--- src/rtl/pal_pkg.sv ---
// Shared constants, types and sizing helpers for the PAL configuration loader.
package pal_pkg;

    localparam int unsigned NUM_INPUTS_DEF        = 8;
    localparam int unsigned NUM_INTERM_STAGES_DEF = 14;
    localparam int unsigned NUM_OUTPUTS_DEF       = 4;
    localparam logic [7:0]  CRC8_POLY             = 8'h07;

    typedef enum logic [2:0] {
        IDLE      = 3'd0,
        WAIT_BYTE = 3'd1,
        SHIFT_LO  = 3'd2,
        SHIFT_HI  = 3'd3,
        CHECK     = 3'd4,
        FINISH    = 3'd5,
        FAIL      = 3'd6
    } pal_state_e;

    // AND-plane (true and complement per input) plus OR-plane bits.
    function automatic int unsigned bitstream_len(input int unsigned ni,
                                                  input int unsigned ns,
                                                  input int unsigned no);
        return 2 * ni * ns + ns * no;
    endfunction

    function automatic int unsigned num_cfg_bytes(input int unsigned len);
        return (len + 7) / 8;
    endfunction

endpackage

--- src/rtl/pal_cfg_crc8.sv ---
// Byte-wide CRC-8 accumulator (MSB-first, init 0x00); only exists when
// PAL_CFG_CRC_EN is defined.
`ifdef PAL_CFG_CRC_EN
module pal_cfg_crc8
    import pal_pkg::*;
(
    input  logic       clk,
    input  logic       rst_n,
    input  logic       clear,
    input  logic       update,
    input  logic [7:0] data,
    output logic [7:0] crc
);

    logic [7:0] crc_next;

    // Fold one byte into the running CRC, eight polynomial steps.
    always_comb begin
        crc_next = crc ^ data;
        for (int i = 0; i < 8; i++) begin
            crc_next = crc_next[7] ? (8'(crc_next << 1) ^ CRC8_POLY) : 8'(crc_next << 1);
        end
    end

    // Accumulator register.
    always_ff @(posedge clk or negedge rst_n) begin
        if (!rst_n) begin
            crc <= 8'h00;
        end else if (clear) begin
            crc <= 8'h00;
        end else if (update) begin
            crc <= crc_next;
        end
    end

endmodule
`endif

--- src/rtl/pal_cfg_loader.sv ---
// Streams a byte-fed configuration bitstream into a PAL serial chain.
// Optional feature: PAL_CFG_CRC_EN appends a CRC-8 byte that is checked
// before the PAL outputs are enabled.
module pal_cfg_loader
    import pal_pkg::*;
#(
    parameter int unsigned NUM_INPUTS        = NUM_INPUTS_DEF,
    parameter int unsigned NUM_INTERM_STAGES = NUM_INTERM_STAGES_DEF,
    parameter int unsigned NUM_OUTPUTS       = NUM_OUTPUTS_DEF,
    parameter int unsigned CLK_DIV           = 1
) (
    input  logic       clk,
    input  logic       rst_n,
    input  logic       start,
    input  logic [7:0] byte_in,
    input  logic       byte_valid,
    output logic       byte_ready,
    output logic       cfg_data,
    output logic       cfg_clk,
    output logic       pal_enable,
    output logic       busy,
    output logic       done,
    output logic       error
);

    localparam int unsigned LEN   = bitstream_len(NUM_INPUTS, NUM_INTERM_STAGES, NUM_OUTPUTS);
    localparam int unsigned BIT_W = $clog2(LEN + 1);
    localparam int unsigned DIV_W = (CLK_DIV > 1) ? $clog2(CLK_DIV) : 1;
    localparam logic [BIT_W-1:0] LAST_BIT = BIT_W'(LEN - 1);
    localparam logic [DIV_W-1:0] DIV_LAST = DIV_W'(CLK_DIV - 1);

    pal_state_e       state_q;
    pal_state_e       state_d;
    logic [DIV_W-1:0] div_q;
    logic [BIT_W-1:0] bit_q;
    logic [7:0]       sh_q;
    logic             start_take;
    logic             byte_take;
    logic             div_end;
    logic             last_bit;
    logic             byte_end;
    logic             check_pass;

    assign start_take = start && (state_q == IDLE || state_q == FINISH || state_q == FAIL);
    assign byte_take  = byte_valid && (state_q == WAIT_BYTE);
    assign div_end    = (div_q == DIV_LAST);
    assign last_bit   = (bit_q == LAST_BIT);
    assign byte_end   = (bit_q[2:0] == 3'd7);

`ifdef PAL_CFG_CRC_EN
    logic       all_shifted;
    logic [7:0] crc_val;
    logic [7:0] crc_rx;

    assign all_shifted = (bit_q == BIT_W'(LEN));

    pal_cfg_crc8 u_crc (
        .clk    (clk),
        .rst_n  (rst_n),
        .clear  (start_take),
        .update (byte_take && !all_shifted),
        .data   (byte_in),
        .crc    (crc_val)
    );

    // Capture the trailing CRC byte once the whole bitstream has gone out.
    always_ff @(posedge clk or negedge rst_n) begin
        if (!rst_n) begin
            crc_rx <= 8'h00;
        end else if (byte_take && all_shifted) begin
            crc_rx <= byte_in;
        end
    end

    assign check_pass = (crc_rx == crc_val);

    // Sticky failure flag, cleared by a new load.
    always_ff @(posedge clk or negedge rst_n) begin
        if (!rst_n) begin
            error <= 1'b0;
        end else if (start_take) begin
            error <= 1'b0;
        end else if (state_q == CHECK && !check_pass) begin
            error <= 1'b1;
        end
    end
`else
    assign check_pass = 1'b1;
    assign error      = 1'b0;
`endif

    // State register.
    always_ff @(posedge clk or negedge rst_n) begin
        if (!rst_n) begin
            state_q <= IDLE;
        end else begin
            state_q <= state_d;
        end
    end

    // Next-state logic; start is only honoured outside a load.
    always_comb begin
        state_d = state_q;
        case (state_q)
            IDLE, FINISH, FAIL: begin
                if (start) state_d = WAIT_BYTE;
            end
            WAIT_BYTE: begin
                if (byte_valid) begin
`ifdef PAL_CFG_CRC_EN
                    state_d = all_shifted ? CHECK : SHIFT_LO;
`else
                    state_d = SHIFT_LO;
`endif
                end
            end
            SHIFT_LO: begin
                if (div_end) state_d = SHIFT_HI;
            end
            SHIFT_HI: begin
                if (div_end) begin
                    if (last_bit) begin
`ifdef PAL_CFG_CRC_EN
                        state_d = WAIT_BYTE;
`else
                        state_d = CHECK;
`endif
                    end else if (byte_end) begin
                        state_d = WAIT_BYTE;
                    end else begin
                        state_d = SHIFT_LO;
                    end
                end
            end
            CHECK:   state_d = check_pass ? FINISH : FAIL;
            default: state_d = IDLE;
        endcase
    end

    // Datapath and registered outputs, decoded from the upcoming state.
    always_ff @(posedge clk or negedge rst_n) begin
        if (!rst_n) begin
            byte_ready <= 1'b0;
            cfg_data   <= 1'b0;
            cfg_clk    <= 1'b0;
            pal_enable <= 1'b0;
            busy       <= 1'b0;
            done       <= 1'b0;
            div_q      <= '0;
            bit_q      <= '0;
            sh_q       <= 8'h00;
        end else begin
            byte_ready <= (state_d == WAIT_BYTE);
            cfg_clk    <= (state_d == SHIFT_HI);
            busy       <= (state_d == WAIT_BYTE) || (state_d == SHIFT_LO) ||
                          (state_d == SHIFT_HI)  || (state_d == CHECK);
            div_q      <= ((state_q == SHIFT_LO || state_q == SHIFT_HI) && !div_end)
                          ? div_q + DIV_W'(1) : '0;

            if (start_take) begin
                bit_q      <= '0;
                done       <= 1'b0;
                pal_enable <= 1'b0;
            end else if (state_q == SHIFT_HI && div_end) begin
                bit_q <= bit_q + BIT_W'(1);
            end

            if (state_q == CHECK && check_pass) begin
                done       <= 1'b1;
                pal_enable <= 1'b1;
            end

            // New data bit only ever appears together with cfg_clk falling/low.
            if (byte_take && state_d == SHIFT_LO) begin
                cfg_data <= byte_in[0];
                sh_q     <= byte_in >> 1;
            end else if (state_q == SHIFT_HI && state_d == SHIFT_LO) begin
                cfg_data <= sh_q[0];
                sh_q     <= sh_q >> 1;
            end
        end
    end

endmodule

--- config.mk ---
export PLATFORM = asap7
export DESIGN_NAME = pal_cfg_loader
export DESIGN_NICKNAME = d
export VERILOG_FILES = /design/src/rtl/pal_pkg.sv /design/src/rtl/pal_cfg_crc8.sv /design/src/rtl/pal_cfg_loader.sv
export SDC_FILE = /design/constraint.sdc
export NUM_CORES = 1
export LEC_CHECK = 0
export ABC_AREA = 1
export CORE_MARGIN = 0.5
export CORE_UTILIZATION = 55
export CORNER = TC
export DETAILED_ROUTE_END_ITERATION = 12
export DONT_BUFFER_PORTS = 1
export HOLD_SLACK_MARGIN = 15.0
export PLACE_DENSITY = 0.73
export SETUP_SLACK_MARGIN = 15.0
export SYNTH_ARGS = -nofsm -noshare
export SYNTH_HDL_FRONTEND = slang
export SYNTH_SLANG_ARGS = --single-unit
--- constraint.sdc ---
# times in ps, capacitances in fF
create_clock -name clk -period 270 [get_ports clk]
set_input_delay 54 -clock clk [delete_from_list [all_inputs] [get_ports clk]]
set_output_delay 54 -clock clk [all_outputs]
set_load 0.5 [all_outputs]
=== After elaboration in Yosys (flattened, before gate mapping) ===
Cells that the tools add are included.

* Register bits: 26
* Latch bits: 0
* Memory bits (writable): 0
* Memory bits (read-only): 0
* Input bits: 12
* Output and inout port bits: 7
* Word-level logic and storage cells: 57
* Memories: 0

* $add $sub $neg: 2
* Multipliers: 0
* Divide/modulo/power cells: 0
* Order comparisons: 0
* Equality and inequality tests: 12
* Shift operators: 0
* Muxes and demuxes: 16
* Bitwise logic cells: 1
* Reductions and logical operators: 17

{| class="wikitable"
|+ Operators with widths
! kind !! count
|-
| $mux 9 || 2
|-
| $mux 8 || 2
|-
| $eq 3x3->1 const B || 5
|-
| $mux 3 || 5
|-
| $pmux 3 s5 || 1
|-
| $eq 3x2->1 const B || 4
|-
| $add 9x1->9 const B || 1
|-
| $eq 9x9->1 const B || 1
|-
| $eq 3x1->1 const B || 2
|-
| $logic_and 1x1->1 || 6
|-
| $logic_or 1x1->1 || 6
|-
| $reduce_bool 2->1 || 3
|-
| $mux 1 || 5
|-
| $logic_not 3->1 || 1
|-
| $reduce_or 3->1 || 1
|-
| $mux 2 || 1
|-
| $add 1x1->1 const B || 1
|-
| $not 1->1 || 1
|}

=== Depth between registers and ports, before layout ===
Gate-level depths: netlist of run 1.

* Depth after elaboration: 9
* Gate-level depth with buffers: 8
* Gate-level depth less buffers: 8

=== Worst setup path after synthesis of run 1 ===
OpenSTA, ideal clock, no wires.

* Kind: register to register
* Start: register state_q[1]
* End: register sh_q[5]
* Library setup time: 25.0 ps
* Arrival: 230.9 ps
* Data required time: 245.0 ps
* Path slack: 14.0 ps
* Cell stages (with the launch flop): 7
* Path buffers: 1
* Clock period less this slack: 256.0 ps
* Path through: DFFASRHQNx1 -> AND3x4 -> NAND2x2 -> BUFx2 -> NOR2x1 -> AO21x1 -> AOI21x1

* Word-level cells in the longest chain between the ends: 6
* Elaborated cells between the ends (all ways): 19
* Classes of those cells: eq/ne: 7; mux: 6; reduce/logical: 6

{| class="wikitable"
|+ RTL lines
! item !! line !! RTL
|-
| from (decl) || pal_cfg_loader.sv:32 || <nowiki>pal_state_e state_q;</nowiki>
|-
| from (signal assigned) || pal_cfg_loader.sv:97 || <nowiki>state_q <= state_d;</nowiki>
|-
| $eq 3x3->1 or $logic_not 3->1 (tied branches) || pal_cfg_loader.sv:104 || <nowiki>case (state_q)</nowiki>
|-
| $reduce_or 3->1 || pal_cfg_loader.sv:104 ||
|-
| $pmux 3 s5 || pal_cfg_loader.sv:104 ||
|-
| $eq 3x2->1 || pal_cfg_loader.sv:174, pal_cfg_loader.sv:177 ||
|-
| $logic_and 1x1->1 (on tied branches) || pal_cfg_loader.sv:174, pal_cfg_loader.sv:177 ||
|-
| $mux 8 or $reduce_bool 2->1 (tied branches) || - ||
|-
| to (signal assigned) || pal_cfg_loader.sv:176 || <nowiki>sh_q <= byte_in >> 1;</nowiki>
|-
| to (signal assigned) || pal_cfg_loader.sv:179 || <nowiki>sh_q <= sh_q >> 1;</nowiki>
|-
| to (decl) || pal_cfg_loader.sv:36 || <nowiki>logic [7:0] sh_q;</nowiki>
|}

Several ways; a longest one is shown, not always the timed one.
A chain may end at the register's enable or synchronous reset.

=== Worst setup path after layout of run 1 ===
* Start: register state_q[2]
* End: register bit_q[6]

* Word-level cells in the longest chain between the ends: 5
* Elaborated cells between the ends (all ways): 10
* Classes of those cells: eq/ne: 3; mux: 1; reduce/logical: 6

{| class="wikitable"
|+ RTL lines
! item !! line !! RTL
|-
| $eq 3x3->1 or $logic_not 3->1 (tied branches) || pal_cfg_loader.sv:44 || <nowiki>assign start_take = start && (state_q == IDLE || state_q == FINISH || state_q == FAIL);</nowiki>
|-
| $logic_or 1x1->1 (2 in series) || pal_cfg_loader.sv:44 ||
|-
| $logic_and 1x1->1 || pal_cfg_loader.sv:44 ||
|-
| $mux 9 or $reduce_bool 2->1 (tied branches) || - ||
|-
| to (signal assigned) || pal_cfg_loader.sv:165 || <nowiki>bit_q <= bit_q + BIT_W'(1);</nowiki>
|-
| to (decl) || pal_cfg_loader.sv:35 || <nowiki>logic [BIT_W-1:0] bit_q;</nowiki>
|}

Several ways; a longest one is shown, not always the timed one.

==> results of run 1 <==
[registers in the layout, indices dropped and copies added, names as in the netlist]
| name | flops |
|---|---|
| bit_q | 9 |
| pal_enable | 1 |
| cfg_data | 1 |
| byte_ready | 1 |
| sh_q | 7 |
| busy | 1 |
| state_q | 3 |
| cfg_clk | 1 |
[worst max-delay path, cell delays in order (launching register included)]
cell	delay, ps
DFFASRHQNx1	71
INVx2	20
AND3x1	35
INVx1	19
OAI21x1	15
NOR2x1	18
INVx3	20
OAI21x1	17
AOI21x1	14
[final cells by class]
| cell class | instances | area [sq um] |
|---|---|---|
| inverter | 22 | 1.094 |
| tie | 25 | 1.094 |
| clock buffer | 4 | 0.3937 |
| timing repair buffer | 17 | 1.575 |
| multi-input combinational | 85 | 9.010 |
| fill | 170 | 9.885 |
| sequential | 24 | 9.098 |
| tap | 42 | 1.225 |
[worst paths after layout]
path,cells after the start,start,end,slack (ps)
max in group asynchronous,2,rst_n,bit_q[2],214
hold / removal,3,byte_in[0],cfg_data,16
setup / recovery,8,state_q[2],bit_q[6],21
min in group asynchronous,2,rst_n,bit_q[3],29
setup reg to reg,8,state_q[2],bit_q[6],21
hold reg to reg,3,cfg_data,cfg_data,68
[cell usage in the layout (no fill, tap or decap), types with 2 or more instances in the layout]
master and count:
AND2x2 4, AND3x1 14, AO21x1 10, AOI21x1 11
BUFx2 13, BUFx3 3, BUFx6f 4, DFFASRHQNx1 24
INVx1 16, INVx2 3, INVx3 3, NAND2x1 7
NAND2x2 4, NOR2x1 16, OA21x2 3, OAI21x1 5
OR2x2 2, TIEHIx1 24
[routing by layer]
layer	share of wire [%]	up-vias
M1	-	488
M2	36	686
M3	54	57
M4	7.5	16
M5	2.7	0
M6	0	0
M7	0	-
[metrics by stage]
stage / util [%] / total power [mW] / instance area, sq um
after floorplan: - / 0.3789 / 20.54
after global placement: 65.01 / 0.3965 / 21.70
after detailed placement: 65.01 / 0.4003 / 21.70
after CTS: 69.29 / 0.4704 / 23.12
after global routing: 70.38 / 0.4976 / 23.49
final: 70.38 / 0.4800 / 23.49
[synth_stat cells, drive strengths merged]
cell type | number | area [sq um]
AND2 | 5 | 0.4957
AND3 | 15 | 1.429
AND4 | 1 | 0.1021
AO21 | 10 | 0.8748
AO32 | 1 | 0.1166
AOI21 | 11 | 1.283
BUF | 5 | 0.3791
DFFASRHQN | 24 | 9.098
INV | 22 | 1.079
NAND2 | 11 | 1.196
NAND3 | 2 | 0.3208
NOR2 | 17 | 1.545
NOR3 | 2 | 0.4520
OA21 | 3 | 0.3062
OAI21 | 5 | 0.5832
OR2 | 2 | 0.1750
TIEHI | 1 | 0.04374
TIELO | 1 | 0.04374
[timing repair]
item | in CTS | in global routing
setup buffers | 3 | 1
pin swaps | 0 | 4
endpoints found under the hold margin | 30 | 1
hold buffers | 9 | 1
endpoints found under the setup margin | 15 | 9
gates resized for setup | 0 | 4
[report_power, final]
group          total [mW]  switching, mW  internal (mW)  leakage, nW
logic               0.260          0.146          0.114         11.4
registers           0.165         0.0210          0.144         4.05
clock network      0.0548         0.0309         0.0239        0.443
total               0.480          0.198          0.282         15.9
[cell families (layout without fill, tap and decap cells)]
family,Yosys count,count (layout)
AO/OA/AOI/OAI,30,30
buffers and inverters,27,43
flip-flops,24,24
other,2,25
AND/OR/NAND/NOR,55,55
==> metrics.md, run 1 <==
| Metric | Value |
|---|---|
| Layout cell share with drive strength beyond 1 | 25.42% |
| Max-Cap Viols | 0 |
| Die ar. | 48.40 sq um |
| DP Wirelength | 216.5 microns |
| RSZ-0062 raised after global routing | yes |
| Largest family of logic cells by synthesized area | simple AND/OR/NAND/NOR gates |
| Worst hold slack | 15.95 ps |
| Compound-gate portion of the synthesized area | 16.21% |
| Average wire per standard cell | 1.347 microns |
| Vias per inst | 5.694 |
| Cells after synthesis | 138 |
| CTS tree | done |
| Power per Cell Area | around 20000 mW/mm^2 |
| Critical path capture point type | flip-flop |
| Initial Util | 58.50% |
| Global route overflow | 0 |
| Global-route wire length before repair | 508 microns |
| DRT Pass-1 Iters | 2 |
| Slew Viols, Final | 0 |
| Worst slack, placed | 4.229 ps |
| Hold Path Class | primary input to flip-flop |
| Outcome | finished, final reports clean |
| DRT iter0 DRCs | 18 |
| WP data arrival | 281 ps |
| Syn. warnings | 1 |
| Final period utilization | 92.06% |
| Core Box Area | 33.37 sq um |
| Clk Latency, worst-skew pair | between 40 and 50 ps |
| CTS clk-pin slew, worst paths | 38 ps |
| Number of port buffers | 0 |
| GRT Total Usage | 8.137% |
| Worst-Margin Slew | 100.8 ps |
| Clock root buffer | BUFx2 |
| Crit Path Class | flip-flop to flip-flop |
| Fmax | 4023 MHz |
| DRC Markers | 0 |
| Static leakage | 15.91 nW |
| M3 wire length | 158 microns |
| Routed wire length | 295 microns |
| Netlist Area Pre-Place | slightly below 20 sq um |
| M4 Usage GRT | ~1.8% |
| Setup tns final | 0 ps |
| WL M2 | around 110 microns |
| Setup crit start kind | flip-flop |
| FF+latch count, synth | 24 |
| Die height | 6.957 microns |
| Htree depth | 1 |
| GRT M3 Usage | 17.24% |
| Die extent in x | 6.957 microns |
| Placed cell count | 201 |
| Final net count | 190 |
| IO Pins | 19 |
| Final std cells w/o fill | 219 |
| RD Place Congestion | 0.5249 |
| Row count | 21 |
| Routed Antenna Nets | 0 |
| Vias | roughly 1200 |
| Critical path fanouts, max | 10 |
| Pin count of the biggest net entering global routing | 25 |
| Post-synthesis xor/xnor area fraction | 0% |
| Sequential fraction of the synthesis area | 46.60% |
| Yosys cell types | 26 |
| Vias in the first global route | around 1200 |
| GRT busiest layer | M2 |
| M4 wire len | 22 microns |
| Syn-to-layout area delta | 20.31% |
| VDD IR max | approximately 0.012 V |
| Min Clock Period, post-route | about 250 ps |
| Rel. slew slack | 68.50% |
| Final setup fails | 0 |
| Clock Tree Buf Depth | 2 |
| Adder-cell area share of the yosys netlist | 0% |
| Worst endpoint required time | 303 ps |
| Mean Syn Cell Area | about 0.14 sq um |
| GR Util M2 | approximately 18% |
| Fin. Hold Viols | 0 |
| # clock sinks | 24 |
| Antenna diodes | 0 |
| Total CTS buffers | 3 |
| Simple-gate share of the synthesized area | 29.28% |
| Final setup margin | roughly 21 ps |
| Worst clock skew | 5.301 ps |
No activity file was read; power rests on OpenSTA's default activity.
==> inputs of run 2 (changes only) <==
CORE_MARGIN = 1.2   (was 0.5)
MAX_ROUTING_LAYER = M5   (was unset)
==> metrics.md, run 2 (synthesized netlist as in run 1, its figures left out) <==
| Metric | Value |
|---|---|
| Worst clock skew | 5.012 ps |
| R2r setup slk | 21 ps |
| Global-route wire length before repair | ~540 microns |
| Worst endpoint required time | 303 ps |
| Setup crit start kind | flip-flop |
| Number of port buffers | 0 |
| CTS clk-pin slew, worst paths | around 39 ps |
| Routed wire length | 314 microns |
| Routed Antenna Nets | 0 |
| DP Wirelength | 228.6 microns |
| # clock sinks | 24 |
| DRT iter0 DRCs | 18 |
| Die extent in x | around 8.4 microns |
| RD Place Congestion | 0.5217 |
| CTS tree | done |
| Max-Cap Viols | 0 |
| Clock root buffer | BUFx2 |
| Htree depth | 1 |
| Fin. Hold Viols | 0 |
| Slew Viols, Final | 0 |
| Crit Path Class | flip-flop to flip-flop |
| Core Box Area | 33.37 sq um |
| Critical path fanouts, max | 5 |
| IO Pins | 19 |
| Clk Latency, worst-skew pair | 49 ps |
| Initial Util | 58.50% |
| Critical path capture point type | flip-flop |
| Most frequent cells in the layout | DFFASRHQNx1, TIEHIx1, NOR2x1 |
| Total CTS buffers | 3 |
| Final net count | 192 |
| GRT Total Usage | 7.830% |
| Worst hold slack | 16.02 ps |
| Syn-to-layout area delta | 20.83% |
| RSZ-0062 raised after global routing | yes |
| Clock Tree Buf Depth | 2 |
| Multi-input gate area in the final layout | 9.025 sq um |
| Vias | 1233 |
| Final period utilization | between 90% and 100% |
| Placed cell areas | 21.72 sq um |
| Fmax | 4021 MHz |
| M3 wire length | 158 microns |
| VDD IR max | between 0.01 and 0.015 V |
| Worst-Margin Slew | approximately 110 ps |
| Vias in the first global route | about 1200 |
| Rel. slew slack | 66.23% |
| DRC Markers | 0 |
| Die ar. | 69.84 sq um |
| Global route overflow | 0 |
| Storage element area | slightly above 9 sq um |
| Antenna diodes | 0 |
| WP data arrival | 282 ps |
| Pin count of the biggest net entering global routing | 25 |
| Static leakage | 16.04 nW |
| DRT Pass-1 Iters | 2 |
| Layout cell share with drive strength beyond 1 | between 20% and 30% |
| Final setup margin | between 20 and 25 ps |
| Final setup fails | 0 |
| Min Clock Period, post-route | 248.7 ps |
| Average wire per standard cell | 1.421 microns |
| Worst slack, placed | approximately 1.0 ps |
| Outcome | finished, final reports clean |
| Biggest register | bit_q |
| Die height | 8.357 microns |
| M4 wire len | about 20 microns |
| Final instance area | 23.59 sq um |
| WL M2 | around 130 microns |
| Power per Cell Area | 20420 mW/mm^2 |
| Setup tns final | 0 ps |
| Post-layout util | 70.69% |
| Max FFs per register | 9 |
| Hold Path Class | primary input to flip-flop |
| Row count | 21 |
| Fillers | ~190 |
| Largest registers | bit_q: 9 flops, sh_q: 7 flops, state_q: 3 flops |
| Vias per inst | between 5 and 6 |
==> run 2: worst max-delay path: stages, from the launching register on <==
cell	delay, ps
DFFASRHQNx1	73
INVx2	22
AND3x2	38
INVx2	13
OAI21x1	12
NOR2x1	25
INVx2	22
AND3x1	28
==> run 2: stage by stage <==
step           total power, mW  std cells
2_1_floorplan           0.3789        161
3_3_place_gp            0.3962        202
3_5_place_dp            0.3997        202
4_1_cts                 0.4703        217
5_1_grt                 0.5025        221
6_report                0.4818        221
==> run 2: power by group <==
| group | internal, mW | switching [mW] |
|---|---|---|
| Combinational | 0.117 | 0.148 |
| Sequential | 0.144 | 0.0194 |
| Clock | 0.0239 | 0.0307 |
==> run 2: timing repair <==
item,CTS,global route
setup endpoints to repair,17,10
setup buffers,3,2
gates resized for setup,1,5
gates cloned,0,1
hold endpoints to repair,29,1
hold buffers,8,1
pin swaps,0,4
==> run 2: final timing paths <==
check	start	end	cells past startpoint
worst min register to register	sh_q[0]	cfg_data	2
max in group asynchronous	rst_n	sh_q[0]	2
min in group asynchronous	rst_n	state_q[2]	2
worst min-delay path	byte_in[0]	cfg_data	3
worst max-delay path	state_q[2]	bit_q[2]	7
worst max register to register	state_q[2]	bit_q[2]	7
==> run 2: area by class of cell <==
| type | count | area share, % |
|---|---|---|
| timing repair inverter | 1 | 0.2472 |
| inverter | 22 | 4.697 |
| tie | 25 | 4.635 |
| clock buffer | 4 | 1.669 |
| timing repair buffer | 18 | 6.737 |
| multi-input combinational | 85 | 38.26 |
| tap | 42 | 5.192 |
| sequential | 24 | 38.57 |
==> run 2: per-layer routing <==
metal	track usage, %	share of wire [%]	vias up
M1	-	-	492
M2	13.51	40	689
M3	12.23	50	41
M4	1.380	6.4	11
M5	2.178	3.2	0
M6	-	0	0
M7	-	0	-
==> inputs of run 3 (changes only) <==
CELL_PAD_IN_SITES_DETAIL_PLACEMENT = 0   (was unset)
CELL_PAD_IN_SITES_GLOBAL_PLACEMENT = 1   (was unset)
CORE_UTILIZATION = 50   (was 55)
PLACE_DENSITY = unset   (was 0.73)
PLACE_DENSITY_LB_ADDON = 0.1   (was unset)
==> metrics.md, run 3 (synthesized netlist as in run 1, its figures left out) <==
| Metric | Value |
|---|---|
| Setup crit start kind | flip-flop |
| Max FFs per register | 9 |
| Multi-input gate area in the final layout | 8.923 sq um |
| Global-route wire length before repair | approximately 550 microns |
| Rel. slew slack | 67.52% |
| Setup tns final | 0 ps |
| Vias | 1257 |
| Critical path fanouts, max | 3 |
| Die extent in x | 8.648 microns |
| DRT iter0 DRCs | 28 |
| Slowest stage cell, crit path | DFFASRHQNx1 |
| Max-Cap Viols | 0 |
| Pin count of the biggest net entering global routing | 25 |
| Htree depth | 1 |
| Fin. Hold Viols | 0 |
| Slew Viols, Final | 0 |
| Worst path depth | 9 |
| Syn-to-layout area delta | 22.55% |
| Storage element area | 9.098 sq um |
| Hold Path Depth | 2 |
| IO Pins | 19 |
| Routed Antenna Nets | 0 |
| Antenna diodes | 0 |
| DRC Markers | 0 |
| Routed wire length | 318 microns |
| Worst endpoint required time | 306 ps |
| Core Box Area | 36.57 sq um |
| CTS tree | done |
| Clk Latency, worst-skew pair | 50 ps |
| Total power | 0.4755 mW |
| Final net count | 198 |
| Row count | 22 |
| Placed cell areas | 21.75 sq um |
| Worst clock skew | between 4 and 5 ps |
| Die height | 8.648 microns |
| Fillers | between 200 and 250 |
| Final setup fails | 0 |
| Vias in the first global route | 1271 |
| Power per Cell Area | 19880 mW/mm^2 |
| WP buf/inv | 4 |
| RD Place Congestion | 0.5028 |
| Crit Path Class | flip-flop to flip-flop |
| Global route overflow | 0 |
| Clock Tree Buf Depth | 2 |
| CTS clk-pin slew, worst paths | 42 ps |
| Total CTS buffers | 3 |
| Worst slack, placed | 2.485 ps |
| Vias per inst | 5.489 |
| Crit-path max cell delay | 70 ps |
| Most frequent cells in the layout | DFFASRHQNx1, TIEHIx1, NOR2x1 |
| Biggest register | bit_q |
| Outcome | finished, final reports clean |
| CP top delay family | flip-flops |
| Min Clock Period, post-route | roughly 250 ps |
| GRT Total Usage | under 10% |
| # clock sinks | 24 |
| Critical path capture point type | flip-flop |
| Worst-Margin Slew | 103.9 ps |
| VDD IR max | 0.006243 V |
| DP Wirelength | 226 microns |
| WP data arrival | 283 ps |
| DRT Pass-1 Iters | 3 |
| Average wire per standard cell | 1.389 microns |
| Final setup margin | 22.08 ps |
| Initial Util | 53.39% |
| Hold Path Class | primary input to flip-flop |
| Fmax | 4034 MHz |
| Die ar. | 74.79 sq um |
| Static leakage | between 15 and 20 nW |
| Number of port buffers | 0 |
| Final instance area | 23.93 sq um |
| Reg2Reg Depth | 9 |
| Critical Path, Cell by Cell | BUFx3, BUFx3, INVx2, AND3x2, AOI21x1, OAI21x1, NOR2x1, INVx1, AND2x4 |
| RSZ-0062 raised after global routing | yes |
| Worst path most repeated cell | BUFx3 |
| Final period utilization | 91.82% |
| Largest registers | bit_q: 9 flops, sh_q: 7 flops, state_q: 3 flops |
| Worst hold slack | around 20 ps |
| Layout cell share with drive strength beyond 1 | 30.27% |
| Clock root buffer | BUFx2 |
[run 3: cell count changes in the layout (fill, tap and decap cells not counted), sizes merged]
cell  delta
INV      +1
BUF      +5
[run 3: power breakdown]
| part | switching, mW | internal, mW |
|---|---|---|
| sequential | 0.0206 | 0.144 |
| combinational | 0.145 | 0.120 |
| clock | 0.0327 | 0.0132 |
| total | 0.198 | 0.277 |
[run 3: cell type report]
cell class              instances  share of cell area [%]
clock buffers                   3                  0.9141
flip-flops and latches         24                   38.03
inverters                      22                   4.631
tie cells                      25                   4.570
well taps                      44                   5.363
multi-input cells              85                   37.29
clock inverters                 1                  0.3047
repair inverters                1                  0.2438
repair buffers                 24                   8.653
[run 3: per-layer routing]
layer | vias to the layer above | GRT usage (%) | routed length [microns] | part of all wire (%)
M1 | 505 | - | - | -
M2 | 695 | 10.92 | 122 | 38
M3 | 42 | 12.13 | 164 | 52
M4 | 15 | 1.784 | 18 | 5.7
M5 | 0 | 1.913 | 12 | 3.8
M6 | 0 | - | 0 | 0
M7 | - | - | 0 | 0
[run 3: worst reg2reg max path, stage by stage (launching register included)]
cell         delay, ps
DFFASRHQNx1         70
BUFx3               26
BUFx3               18
INVx2                9
AND3x2              34
AOI21x1             14
OAI21x1             10
NOR2x1              16
INVx1               17
AND2x4              20
[run 3: through the flow]
| step | instances | util [%] |
|---|---|---|
| 2_1_floorplan | 161 | - |
| 3_3_place_gp | 203 | 59.49 |
| 3_5_place_dp | 203 | 59.49 |
| 4_1_cts | 227 | 64.87 |
| 5_1_grt | 229 | 65.43 |
| 6_report | 229 | 65.43 |
[run 3: path summary, 6_finish.rpt]
check                           slack, ps  startpoint    endpoint
worst max-delay path                   22  state_q[1]  byte_ready
worst min-delay path                   20  byte_in[7]     sh_q[6]
worst max register to register         22  state_q[1]  byte_ready
worst min register to register         68     sh_q[1]     sh_q[0]
max in group asynchronous             215       rst_n    bit_q[7]
min in group asynchronous              28       rst_n  state_q[1]
[run 3: timing repair]
action	CTS	global route
gates cloned	0	2
endpoints found under the setup margin	17	16
hold buffers	11	0
hold endpoints to repair	32	0
setup buffers	9	0
gates resized for setup	2	5
pin swaps	3	3
